<file path="src/rtl/alu_sequencer_pkg.sv">
// rtl/alu_sequencer_pkg.sv - opcodes, FSM states, write-mux selects and opcode classes
package alu_sequencer_pkg;

  localparam logic [7:0] OP_NOP = 8'h00;
  localparam logic [7:0] OP_NOT = 8'h01;
  localparam logic [7:0] OP_XOR = 8'h02;
  localparam logic [7:0] OP_OR  = 8'h03;
  localparam logic [7:0] OP_AND = 8'h04;
  localparam logic [7:0] OP_SUB = 8'h05;
  localparam logic [7:0] OP_ADD = 8'h06;
  localparam logic [7:0] OP_RR  = 8'h07;
  localparam logic [7:0] OP_RL  = 8'h08;
  localparam logic [7:0] OP_DEC = 8'h09;
  localparam logic [7:0] OP_INC = 8'h0A;
  localparam logic [7:0] OP_RST = 8'h0B;
  localparam logic [7:0] OP_CMP = 8'h0C;
  localparam logic [7:0] OP_LDI = 8'h10;
  localparam logic [7:0] OP_JMP = 8'h11;
  localparam logic [7:0] OP_JMA = 8'h12;
  localparam logic [7:0] OP_CLL = 8'h13;
  localparam logic [7:0] OP_RET = 8'h14;
  localparam logic [7:0] OP_LD  = 8'h20;
  localparam logic [7:0] OP_ST  = 8'h21;
  localparam logic [7:0] OP_IOR = 8'h22;
  localparam logic [7:0] OP_IOW = 8'h23;

  localparam logic [2:0] ST_FETCH   = 3'd0;
  localparam logic [2:0] ST_OPERAND = 3'd1;
  localparam logic [2:0] ST_EXEC    = 3'd2;
  localparam logic [2:0] ST_MEM     = 3'd3;
  localparam logic [2:0] ST_TRAP    = 3'd4;

  localparam logic [1:0] RF_SEL_ALU = 2'd0;
  localparam logic [1:0] RF_SEL_MEM = 2'd1;
  localparam logic [1:0] RF_SEL_IMM = 2'd2;

  function automatic logic is_two_word(input logic [7:0] op);
    case (op)
      OP_LDI, OP_JMP, OP_JMA, OP_CLL,
      OP_LD, OP_ST, OP_IOR, OP_IOW: return 1'b1;
      default:                      return 1'b0;
    endcase
  endfunction

  function automatic logic is_alu_write(input logic [7:0] op);
    case (op)
      OP_NOT, OP_XOR, OP_OR, OP_AND, OP_SUB, OP_ADD,
      OP_RR, OP_RL, OP_DEC, OP_INC, OP_RST: return 1'b1;
      default:                              return 1'b0;
    endcase
  endfunction

  function automatic logic sets_ovf(input logic [7:0] op);
    case (op)
      OP_ADD, OP_SUB, OP_INC, OP_DEC: return 1'b1;
      default:                        return 1'b0;
    endcase
  endfunction

  function automatic logic is_defined(input logic [7:0] op);
    case (op)
      OP_NOP, OP_CMP, OP_LDI, OP_JMP, OP_JMA, OP_CLL, OP_RET,
      OP_LD, OP_ST, OP_IOR, OP_IOW: return 1'b1;
      default:                      return is_alu_write(op);
    endcase
  endfunction

endpackage

</file>
<file path="src/rtl/alu_sequencer_ret_stack.sv">
// rtl/alu_sequencer_ret_stack.sv - LIFO of return addresses for CLL/RET
module ret_stack
  import alu_sequencer_pkg::*;
#(
  parameter int WIDTH = 16,
  parameter int DEPTH = 8
) (
  input  logic             clk,
  input  logic             rst,
  input  logic             i_push,
  input  logic             i_pop,
  input  logic [WIDTH-1:0] i_data,
  output logic [WIDTH-1:0] o_data,
  output logic             o_full,
  output logic             o_empty
);

  localparam int PTR_W = $clog2(DEPTH);

  logic [WIDTH-1:0] r_mem [DEPTH];
  logic [PTR_W:0]   r_sp;
  logic [PTR_W-1:0] w_wr_idx;
  logic [PTR_W-1:0] w_rd_idx;

  // r_sp counts entries, so one extra bit distinguishes full from empty
  assign w_wr_idx = r_sp[PTR_W-1:0];
  assign w_rd_idx = w_wr_idx - 1'b1;
  assign o_full   = (r_sp == (PTR_W+1)'(DEPTH));
  assign o_empty  = (r_sp == '0);
  assign o_data   = r_mem[w_rd_idx];

  always_ff @(posedge clk or posedge rst) begin
    if (rst) begin
      r_sp <= '0;
    end else if (i_push && !o_full) begin
      r_sp <= r_sp + 1'b1;
    end else if (i_pop && !o_empty) begin
      r_sp <= r_sp - 1'b1;
    end
  end

  always_ff @(posedge clk) begin
    if (i_push && !o_full) begin
      r_mem[w_wr_idx] <= i_data;
    end
  end

endmodule

</file>
<file path="src/rtl/alu_sequencer.sv">
// rtl/alu_sequencer.sv - multi-cycle fetch/decode/execute control FSM for the 16-bit ALU core
module alu_sequencer
  import alu_sequencer_pkg::*;
#(
  parameter int WIDTH       = 16,
  parameter int ADDR_W      = 16,
  parameter int STACK_DEPTH = 8
) (
  input  logic              clk,
  input  logic              rst,
  output logic              mem_req,
  output logic              mem_we,
  output logic              mem_io,
  output logic [ADDR_W-1:0] mem_addr,
  output logic [WIDTH-1:0]  mem_wdata,
  input  logic [WIDTH-1:0]  mem_rdata,
  input  logic              mem_ack,
  output logic [3:0]        rf_ra,
  output logic [3:0]        rf_rb,
  input  logic [WIDTH-1:0]  rf_rdata_a,
  output logic              rf_we,
  output logic [3:0]        rf_wa,
  output logic [1:0]        rf_sel,
  output logic [WIDTH-1:0]  imm,
  output logic [7:0]        alu_op,
  input  logic [WIDTH-1:0]  alu_out,
  input  logic              alu_ovf,
  output logic              flag_c,
  output logic              flag_v,
  output logic [ADDR_W-1:0] pc,
  output logic              halted
);

  logic [2:0]        r_state;
  logic [ADDR_W-1:0] r_pc;
  logic [WIDTH-1:0]  r_ir;
  logic [WIDTH-1:0]  r_imm;
  logic              r_flag_c;
  logic              r_flag_v;

  logic [7:0]        w_op;
  logic [3:0]        w_rd;
  logic [3:0]        w_rs;
  logic              w_in_exec;
  logic              w_in_mem;
  logic              w_wb_load;
  logic              w_push;
  logic              w_pop;
  logic              w_stk_full;
  logic              w_stk_empty;
  logic [ADDR_W-1:0] w_stk_top;
  logic [ADDR_W-1:0] w_target;
  logic              w_unused;

  assign w_op      = r_ir[15:8];
  assign w_rd      = r_ir[7:4];
  assign w_rs      = r_ir[3:0];
  assign w_in_exec = (r_state == ST_EXEC);
  assign w_in_mem  = (r_state == ST_MEM);
  assign w_wb_load = (w_op == OP_LD) || (w_op == OP_IOR);
  assign w_target  = ADDR_W'(r_imm);
  assign w_push    = w_in_exec && (w_op == OP_CLL) && !w_stk_full;
  assign w_pop     = w_in_exec && (w_op == OP_RET) && !w_stk_empty;
  assign w_unused  = ^alu_out[WIDTH-1:1];

  ret_stack #(
    .WIDTH (ADDR_W),
    .DEPTH (STACK_DEPTH)
  ) u_ret_stack (
    .clk     (clk),
    .rst     (rst),
    .i_push  (w_push),
    .i_pop   (w_pop),
    .i_data  (r_pc),
    .o_data  (w_stk_top),
    .o_full  (w_stk_full),
    .o_empty (w_stk_empty)
  );

  // Port A reads rs during MEM so the store data comes straight off the register file
  assign rf_ra     = w_in_mem ? w_rs : w_rd;
  assign rf_rb     = w_rs;
  assign rf_wa     = w_rd;
  assign mem_wdata = rf_rdata_a;
  assign imm       = r_imm;
  assign flag_c    = r_flag_c;
  assign flag_v    = r_flag_v;
  assign pc        = r_pc;
  assign halted    = (r_state == ST_TRAP);

  always_comb begin
    mem_req  = 1'b0;
    mem_we   = 1'b0;
    mem_io   = 1'b0;
    mem_addr = r_pc;
    rf_we    = 1'b0;
    rf_sel   = RF_SEL_ALU;
    alu_op   = OP_NOP;
    case (r_state)
      ST_FETCH, ST_OPERAND: begin
        mem_req = 1'b1;
      end
      ST_EXEC: begin
        alu_op = w_op;
        rf_we  = is_alu_write(w_op) || (w_op == OP_LDI);
        if (w_op == OP_LDI) begin
          rf_sel = RF_SEL_IMM;
        end
      end
      ST_MEM: begin
        mem_req  = 1'b1;
        mem_addr = w_target;
        mem_io   = (w_op == OP_IOR) || (w_op == OP_IOW);
        mem_we   = (w_op == OP_ST) || (w_op == OP_IOW);
        rf_we    = mem_ack && w_wb_load;
        rf_sel   = RF_SEL_MEM;
      end
      default: begin
      end
    endcase
    // Reset must kill strobes in the same instant, not at the next edge
    if (rst) begin
      mem_req = 1'b0;
      mem_we  = 1'b0;
      rf_we   = 1'b0;
    end
  end

  always_ff @(posedge clk or posedge rst) begin
    if (rst) begin
      r_state  <= ST_FETCH;
      r_pc     <= '0;
      r_ir     <= '0;
      r_imm    <= '0;
      r_flag_c <= 1'b0;
      r_flag_v <= 1'b0;
    end else begin
      case (r_state)
        ST_FETCH: begin
          if (mem_ack) begin
            r_ir    <= mem_rdata;
            r_pc    <= r_pc + 1'b1;
            r_state <= is_two_word(mem_rdata[15:8]) ? ST_OPERAND : ST_EXEC;
          end
        end
        ST_OPERAND: begin
          if (mem_ack) begin
            r_imm   <= mem_rdata;
            r_pc    <= r_pc + 1'b1;
            r_state <= ST_EXEC;
          end
        end
        ST_EXEC: begin
          r_state <= ST_FETCH;
          if (sets_ovf(w_op)) begin
            r_flag_v <= alu_ovf;
          end
          case (w_op)
            OP_CMP: r_flag_c <= alu_out[0];
            OP_JMP: r_pc <= w_target;
            OP_JMA: begin
              if (r_flag_c) begin
                r_pc <= w_target;
              end
            end
            OP_CLL: begin
              if (w_stk_full) begin
                r_state <= ST_TRAP;
              end else begin
                r_pc <= w_target;
              end
            end
            OP_RET: begin
              if (w_stk_empty) begin
                r_state <= ST_TRAP;
              end else begin
                r_pc <= w_stk_top;
              end
            end
            OP_LD, OP_ST, OP_IOR, OP_IOW: r_state <= ST_MEM;
            default: begin
              if (!is_defined(w_op)) begin
                r_state <= ST_TRAP;
              end
            end
          endcase
        end
        ST_MEM: begin
          if (mem_ack) begin
            r_state <= ST_FETCH;
          end
        end
        ST_TRAP: begin
        end
        default: r_state <= ST_TRAP;
      endcase
    end
  end

endmodule
</file>
<file path="config.mk">
export PLATFORM = asap7
export DESIGN_NAME = alu_sequencer
export DESIGN_NICKNAME = d
export VERILOG_FILES = /design/src/rtl/alu_sequencer_pkg.sv /design/src/rtl/alu_sequencer_ret_stack.sv /design/src/rtl/alu_sequencer.sv
export SDC_FILE = /design/constraint.sdc
export NUM_CORES = 1
export LEC_CHECK = 0
export ABC_AREA = 1
export BUFFER_PORTS_ARGS = -buffer_cell BUFx2_ASAP7_75t_R
export CORE_MARGIN = 1
export CORE_UTILIZATION = 60
export CORNER = TC
export CTS_CLUSTER_DIAMETER = 8
export DETAILED_ROUTE_END_ITERATION = 10
export PLACE_DENSITY = 0.83
export SLEW_MARGIN = 25
export SYNTH_ARGS = -nofsm -noshare
export SYNTH_HDL_FRONTEND = slang
export SYNTH_HIERARCHICAL = 1
export SYNTH_MINIMUM_KEEP_SIZE = 0
export SYNTH_SLANG_ARGS = --single-unit
</file>
<file path="constraint.sdc">
# times in ps, capacitances in fF
create_clock -name clk -period 1191 [get_ports clk]
set_input_delay 238.2 -clock clk [delete_from_list [all_inputs] [get_ports clk]]
set_output_delay 238.2 -clock clk [all_outputs]
set_load 1 [all_outputs]
</file>
Yosys cells after proc, flatten, opt, wreduce, memory -nomap -nowiden
Memory sizes are Yosys's and may differ from the RTL's.
Cells that the tools add are included.
{ "classes": {"n_mux": 42, "n_shift": 0, "eq_ne": 35, "n_bitwise": 1, "addsub": 4, "magnitude_cmp": 0, "n_mul": 0, "div_mod_pow": 0, "reduce_logical": 33} }
{ "ops": {"columns": ["operator", "count"], "rows": [
  ["16-bit two-way mux", 5],
  ["8-bit by 5-bit equality test with 1-bit output, second input constant", 9],
  ["8-bit by 6-bit equality test with 1-bit output, second input constant", 8],
  ["16-bit case mux with 4 select lines", 1],
  ["16-bit case mux with 2 select lines", 1],
  ["8-bit by 4-bit equality test with 1-bit output, second input constant", 3],
  ["1-bit two-way mux", 19],
  ["3-bit two-way mux", 6],
  ["16-bit by 1-bit adder with 16-bit output, second input constant", 1],
  ["8-bit by 3-bit equality test with 1-bit output, second input constant", 2],
  ["3-bit case mux with 5 select lines", 1],
  ["4-bit two-way mux", 3],
  ["3-bit case mux with 4 select lines", 1],
  ["11-bit OR reduction", 1],
  ["3-bit inequality test, second input constant", 3],
  ["9-bit OR reduction", 1],
  ["4-bit logical NOT", 2],
  ["8-bit logical NOT", 1],
  ["8-bit two-way mux", 1],
  ["2-bit AND reduction", 4],
  ["4-bit OR reduction", 2],
  ["8-bit OR reduction", 1],
  ["1-bit logical AND", 7],
  ["3-bit by 2-bit equality test with 1-bit output, second input constant", 2],
  ["21 further kinds", 30]
]} }
{ "word_totals": {"memories": 3, "rom_bits": 32, "reg_bits": 57, "ramBits": 128, "output_inout_bits": 93, "word_cells": 125, "latchBits": 0, "input_bits": 52} }
{ "mem_list": {"columns": ["memory", "depth", "word_bits", "read_ports", "rd_ports_with_merged_regs", "write_ports", "line_no", "text"], "rows": [
  ["u_ret_stack.r_mem", 8, 16, 1, 0, 1, "alu_sequencer_ret_stack.sv:20", "logic [WIDTH-1:0] r_mem [DEPTH];"],
  ["(name not given)", 16, 1, 1, 0, 0, "alu_sequencer_pkg.sv:46", "case (op)"],
  ["(name not given)", 16, 1, 1, 0, 0, "alu_sequencer_pkg.sv:46", null]
]} }

Depth between registers and ports, before layout
Gate-level depths: netlist (run 1).
{ "logic_depth": {"depth_word": 8, "ltp_mapped": 15, "depth_no_buf": 12} }

By module
Netlist (run 1), hierarchy kept.
{ "modules_own_cells": {"columns": ["module", "area_each_um2", "cells_per_inst", "seq_area_each_um2", "instances"], "rows": [
  ["ret_stack", 89.638, 678, 38.841, 1],
  ["alu_sequencer", 60.594, 504, 20.091, 1]
]} }

Worst setup path before layout (run 1)
Ideal clock, no wire load.
{ "synth_timing": {"path_kind": "input to output", "from": "input port rst", "to": "output port rf_we", "path_slack_ps": 451.9, "path_stages": 3, "path_buffers": 0, "arrival_ps": 500.9, "t_required_ps": 952.8, "path_cell_list": "INVx1 OA211x2 AO21x1"} }
{ "synth_via": {"elab_chain_len": 1} }
{ "synth_lines": {"columns": ["element", "line_no", "text"], "rows": [
  ["from (decl)", "alu_sequencer.sv:10", "input logic rst,"],
  ["1-bit two-way mux", "alu_sequencer.sv:122", "if (rst) begin"],
  ["to (decl)", "alu_sequencer.sv:21", "output logic rf_we,"]
]} }
No other way between the ends.

Worst setup path in the final report (run 1)
{ "layout_timing": {"from": "register r_state[0]", "to": "output port rf_we"} }
{ "layout_via": {"elab_chain_len": 3, "word_cells_on_any_way": 4, "cone_classes": "2 x eq/ne; 2 x mux"} }
{ "layout_lines": {"columns": ["element", "line_no", "text"], "rows": [
  ["from (decl)", "alu_sequencer.sv:34", "logic [2:0] r_state;"],
  ["from (signal assigned)", "alu_sequencer.sv:143", "r_state <= is_two_word(mem_rdata[15:8]) ? ST_OPERAND : ST_EXEC;"],
  ["3-bit by 2-bit equality test with 1-bit output", "alu_sequencer.sv:99", "case (r_state)"],
  ["1-bit case mux with 2 select lines *", "alu_sequencer.sv:99", null],
  ["1-bit two-way mux *", "alu_sequencer.sv:122", null]
]} }
Every way passes the cells marked *; elsewhere a longest branch is shown, timed or not.

==> flow_metrics.env, run 1 <==
export IMPL_start_util=0.6084
export IMPL_yosysWarnings=33
export IMPL_arrival_ps=564
export IMPL_r2r_end="u_ret_stack/r_mem[5][1]"
export IMPL_synth_seq_cells=185
export IMPL_fill_cells=1258
export IMPL_cp_cell_sequence="INVx1 -> AND3x1 -> BUFx3 -> AND4x1 -> AO21x1 -> BUFx2"
export IMPL_utilization=0.6585
export IMPL_routed_wl_m3_um=1487
export IMPL_max_freq_mhz=1247
export IMPL_die_x_um=17.82
export IMPL_fp_coreArea_um2=246.9
export IMPL_min_path_cells=1
export IMPL_grt_overflow=0
export IMPL_fp_dieH_um=17.82
export IMPL_whs_endpoint="flag_v"
export IMPL_cts_sinks=185
export IMPL_grt_start_max_net_pins=62
export IMPL_numCtsBuffers=17
export IMPL_hpwl_um=1959
export IMPL_max_slew_margin=0.2952
export IMPL_yosysUniqueCellTypes=40
export IMPL_crit_start="r_state[0]"
export IMPL_ioPinCount=145
export IMPL_ys_async_sr_fraction=0.3081
export IMPL_rows=58
export IMPL_synth_flop_cell="DFFHQNx1"
export IMPL_antennaDiodeCount=0
export IMPL_nNetsFinal=1311
export IMPL_cts_resized=0
export IMPL_cts_tree="done"
export IMPL_postSynthAreaPerCell_um2=0.1271
export IMPL_wl_m4_um=318
export IMPL_crit_slowest_cell="DFFASRHQNx1"
export IMPL_reg2reg_depth=6
export IMPL_hp_class="flip-flop to flip-flop"
export IMPL_clk_path_buf_depth=2
export IMPL_syn_area_um2=150.2
export IMPL_timing_hold_ws_ps=57.92
export IMPL_vias_per_cell=7.507
export IMPL_grtUsageTotal=0.1142
export IMPL_yosysSeqAreaShare=0.3923
export IMPL_syn_to_final_growth_pct=8.240
export IMPL_p_leak_nw=144.7
export IMPL_antenna_left=0
export IMPL_grt_first_pass_wirelength_um=4727
export IMPL_hold_start="flag_v"
export IMPL_synthCells=1182
export IMPL_rsz0062_at_grt="no"
export IMPL_seqCellArea_um2=58.93
export IMPL_fin_crit_sh=0.6733
export IMPL_dr_total_vias=10420
export IMPL_required_ps=953
export IMPL_port_buffers=97
export IMPL_grt_pass1_vias=9278
export IMPL_p_per_area_nw_per_um2=3971
export IMPL_holdBufCountCts=0
export IMPL_finClkSkew_ps=7.733
export IMPL_worstMarginPinSlew_ps=225.5
export IMPL_post_route_drc_count=0
export IMPL_slew_violations=0
export IMPL_htree_levels=4
export IMPL_multi_input_area_um2=77.43
export IMPL_slowest_delay_ps=118
export IMPL_p_total_w=0.0006458
export IMPL_yosysTopAreaCell="DFFHQNx1"
export IMPL_hold_violations=0
export IMPL_drive_gt1_frac=0.1942
export IMPL_synth_most_common_cell="NOR2x1"
export IMPL_drtIter0Drc=171
export IMPL_wl_m2_um=1147
export IMPL_wirelength_um=3024
export IMPL_post_cts_setup_buffers=0
export IMPL_cp_start_kind="flip-flop"
export IMPL_ir_drop_mv=2.118
export IMPL_setup_tns_ps=0
export IMPL_end_kind="primary output"
export IMPL_final_min_clock_period_ps=801.9
export IMPL_status="complete, no violations"
export IMPL_place_gp_congestion=0.5646
export IMPL_r2r_setup_slack_ps=629
export IMPL_synth_area_leaders="DFFHQNx1 25%, DFFASRHQNx1 14%, NOR2x1 11%"
export IMPL_clk_latency_ps=89
export IMPL_cts_root_buf="BUFx4"
export IMPL_synth_common_cells="187 x NOR2x1, 182 x AO21x1, 128 x DFFHQNx1"
export IMPL_critPathKind="flip-flop to primary output"
export IMPL_cap_viol_max_count=0
export IMPL_synth_top_cell_area_share=0.2484
export IMPL_dr_pass1_iters=4
export IMPL_cts_clk_slew_worst_paths_ps=22
export IMPL_crit_path_max_fanout=27
export IMPL_die_area_um2=317.7
export IMPL_finalSetupViolations=0
export IMPL_r2r_start="u_ret_stack/r_sp[1]"
export IMPL_route_detailed_wl_per_inst_um=2.179
cell type report:
type / instances / share of cell area
tie: 57 / 0.01533
tap: 116 / 0.02080
multi-input combinational: 774 / 0.4762
timing repair buffer: 110 / 0.05227
inverter: 114 / 0.03183
sequential: 185 / 0.3624
clock inverter: 13 / 0.01793
clock buffer: 19 / 0.02322
flip-flops by register name (all words and copies together), names as in the netlist:
name               flops
imm                   16
r_state                3
flag_v                 1
r_ir                  16
flag_c                 1
pc                    16
u_ret_stack/r_sp       4
u_ret_stack/r_mem    128
worst max-delay path: cells and delay by family, from the launching register on:
| kind | cells | cell delay, ps |
|---|---|---|
| AO/OA/AOI/OAI | 1 | 21 |
| flip-flops | 1 | 118 |
| AND/OR/NAND/NOR | 2 | 152 |
| buffers and inverters | 3 | 176 |
cell usage in the layout, fill, tap and decap left out, types with 18 or more instances in the layout:
master       count
AO21x1         182
OA21x2          26
OAI21x1         32
AOI21x1         47
BUFx2           97
DFFHQNx1       128
OR3x1           99
INVx1          104
AND3x1          36
NAND2x1         47
TIEHIx1         57
BUFx10          18
DFFASRHQNx1     57
NOR2x1         187
power breakdown:
part           internal, W  switching [W]  total [W]  leakage [nW]
Combinational     0.000107       0.000155   0.000262           101
Sequential        0.000204      0.0000277   0.000231          36.0
Clock            0.0000738      0.0000790   0.000153          7.61
Total             0.000384       0.000262   0.000646           145
worst max-delay path by stage:
stage             to  slack, ps  cells after the start
4_1_cts        rf_we        392                      6
2_1_floorplan  rf_we        452                      3
5_1_grt        rf_we        368                      6
3_5_place_dp   rf_we        479                      5
3_3_place_gp   rf_we        481                      5
6_report       rf_we        389                      6
kinds of logic after synthesis:
logic type | share of synthesized area
AOI/OAI and AO/OA | 0.2127
and+or+nand+nor | 0.2932
adders and majority gates | 0.0008734
xor gates and xnor gates | 0.008637
DFF | 0.3923
buffers and inverters | 0.09171
other | 0.0005823
per-layer routing:
layer | up-vias | global-route usage
M4 | 116 | 0.02713
M3 | 695 | 0.2301
M1 | 4008 | -
M7 | - | 0
M2 | 5599 | 0.2783
M6 | 0 | 0.0001947
M5 | 2 | 0.02236
metrics by stage:
step / worst slack [ps] / area [µm²] / std cells
2_1_floorplan: 451.9 / 152.6 / 1237
3_3_place_gp: 481.2 / 155.2 / 1351
3_5_place_dp: 478.6 / 155.2 / 1351
4_1_cts: 392.4 / 161.9 / 1383
5_1_grt: 367.9 / 162.6 / 1388
6_report: 389.1 / 162.6 / 1388
Note: power is estimated with default switching activity, not from simulation.
==> run 2: changes to the inputs <==
--- a/config.mk
+++ b/config.mk
@@ -8,11 +8,11 @@
 export ABC_AREA = 1
 export BUFFER_PORTS_ARGS = -buffer_cell BUFx2_ASAP7_75t_R
 export CORE_MARGIN = 1
-export CORE_UTILIZATION = 60
+export CORE_UTILIZATION = 59
 export CORNER = TC
 export CTS_CLUSTER_DIAMETER = 8
 export DETAILED_ROUTE_END_ITERATION = 10
-export PLACE_DENSITY = 0.83
+export PLACE_DENSITY = 0.82
 export SLEW_MARGIN = 25
 export SYNTH_ARGS = -nofsm -noshare
 export SYNTH_HDL_FRONTEND = slang
==> constraint.sdc (replaced) <==
# times in ps, capacitances in fF
create_clock -name clk -period 780 [get_ports clk]
set_input_delay 156 -clock clk [delete_from_list [all_inputs] [get_ports clk]]
set_output_delay 156 -clock clk [all_outputs]
set_load 1 [all_outputs]
==> run 2 against run 1 <==
First-iteration DRC count grew 39%; global-route usage shrank 0.055 points; clock power up 60%; largest cell class unchanged.
==> flow_metrics.env, run 2 (synthesis results as in run 1) <==
export IMPL_crit_slowest_cell="DFFASRHQNx1"
export IMPL_slowest_delay_ps=116
export IMPL_arrival_ps=464
export IMPL_fp_coreArea_um2=249.5
export IMPL_ioPinCount=145
export IMPL_syn_to_final_growth_pct=8.308
export IMPL_finalSetupViolations=0
export IMPL_die_area_um2=322.5
export IMPL_htree_levels=4
export IMPL_grtUsageTotal=0.1137
export IMPL_cts_tree="done"
export IMPL_start_util=0.6022
export IMPL_rows=58
export IMPL_rsz0062_at_grt="no"
export IMPL_final_common_cell="NOR2x1"
export IMPL_slew_violations=0
export IMPL_final_cells=1385
export IMPL_cts_sinks=185
export IMPL_wl_m4_um=329
export IMPL_hpwl_um=2053
export IMPL_numCtsBuffers=17
export IMPL_nNetsFinal=1309
export IMPL_grt_overflow=0
export IMPL_wirelength_um=3036
export IMPL_max_freq_mhz=1612
export IMPL_clk_latency_ps=89
export IMPL_fill_cells=1319
export IMPL_route_detailed_wl_per_inst_um=2.192
export IMPL_hp_class="flip-flop to flip-flop"
export IMPL_wl_m2_um=1143
export IMPL_end_kind="primary output"
export IMPL_ir_drop_mv=2.764
export IMPL_dr_pass1_iters=4
export IMPL_cp_start_kind="flip-flop"
export IMPL_cp_cell_sequence="INVx1 -> AND3x1 -> BUFx3 -> AND4x1 -> AO21x1 -> BUFx2"
export IMPL_status="complete, no violations"
export IMPL_post_route_drc_count=0
export IMPL_final_min_clock_period_ps=620.4
export IMPL_dr_total_vias=10554
export IMPL_worstMarginPinSlew_ps=219.7
export IMPL_post_cts_setup_buffers=0
export IMPL_antennaDiodeCount=0
export IMPL_clk_path_buf_depth=2
export IMPL_grt_pass1_vias=9436
export IMPL_cts_clk_slew_worst_paths_ps=21
export IMPL_critPathKind="flip-flop to primary output"
export IMPL_place_inst=1354
export IMPL_routed_wl_m3_um=1485
export IMPL_required_ps=624
export IMPL_crit_path_max_fanout=23
export IMPL_cts_resized=0
export IMPL_fp_dieH_um=17.96
export IMPL_port_buffers=97
export IMPL_largest_reg_flops=128
export IMPL_cap_viol_max_count=0
export IMPL_die_x_um=17.96
export IMPL_p_per_area_nw_per_um2=6091
export IMPL_hold_violations=0
export IMPL_holdBufCountCts=0
export IMPL_fin_crit_sh=0.7954
export IMPL_drive_gt1_frac=0.1923
export IMPL_grt_first_pass_wirelength_um=4784
export IMPL_p_leak_nw=144.4
export IMPL_antenna_left=0
export IMPL_vias_per_cell=7.620
export IMPL_place_gp_congestion=0.5710
export IMPL_grt_start_max_net_pins=62
export IMPL_cts_root_buf="BUFx4"
export IMPL_largest_register="u_ret_stack/r_mem"
export IMPL_max_slew_margin=0.3135
export IMPL_setup_tns_ps=0
export IMPL_drtIter0Drc=237
export IMPL_finClkSkew_ps=7.495
export IMPL_final_cell_mix="187 x NOR2x1, 182 x AO21x1, 128 x DFFHQNx1"
## run 2: area by class of cell
| class | count | area [µm²] | share of cell area |
|---|---|---|---|
| clock inverter | 11 | 3.003 | 0.01846 |
| inverter | 114 | 5.161 | 0.03172 |
| timing repair buffer | 108 | 8.092 | 0.04973 |
| sequential | 185 | 58.93 | 0.3622 |
| tie | 57 | 2.493 | 0.01532 |
| tap | 116 | 3.383 | 0.02079 |
| multi-input combinational | 774 | 77.43 | 0.4759 |
| clock buffer | 20 | 4.214 | 0.02590 |
## run 2: layer usage
| metal | global-route usage | share of wire | vias to the layer above |
|---|---|---|---|
| M5 | 0.02558 | 0.025 | 6 |
| M4 | 0.02232 | 0.11 | 108 |
| M3 | 0.2275 | 0.49 | 714 |
| M1 | - | - | 4003 |
| M2 | 0.2801 | 0.38 | 5723 |
| M6 | 0.0003849 | 0 | 0 |
| M7 | 0 | 0 | - |
## run 2: path summary, 6_finish.rpt
check	startpoint	endpoint	slack, ps	cells after the start
worst min register to register	flag_v	flag_v	56	1
worst max-delay path	r_state[0]	rf_we	160	6
worst min-delay path	flag_v	flag_v	56	1
worst max register to register	u_ret_stack/r_sp[1]	u_ret_stack/r_mem[5][4]	226	6
min in group asynchronous	rst	u_ret_stack/r_sp[1]	74	2
max in group asynchronous	rst	r_state[2]	573	3
## run 2: worst max-delay path: cells and delay by family, from the launching register on
kind	cells	cell delay [ps]
simple gates	2	87
buf+inv	3	150
flops	1	116
compound gates	1	19
## run 2: power breakdown
part           switching [W]  total (W)  internal, W
combinational       0.000235   0.000393     0.000158
clock               0.000121   0.000245     0.000124
sequential         0.0000420   0.000353     0.000311
## run 2: metrics by stage
step	worst slack (ps)	instance area, µm²	total power [W]	hold slack [ps]	utilization
detailed placement	245.5	155.5	0.0007533	57.38	0.6233
global placement	246.5	155.5	0.0007502	56.22	0.6233
CTS	166.8	162.7	0.0009909	56.71	0.6523
floorplan	205.3	152.6	0.0006894	54.82	-
global route	146.3	162.7	0.001020	58.88	0.6523
finish	159.6	162.7	0.0009911	56.34	0.6523
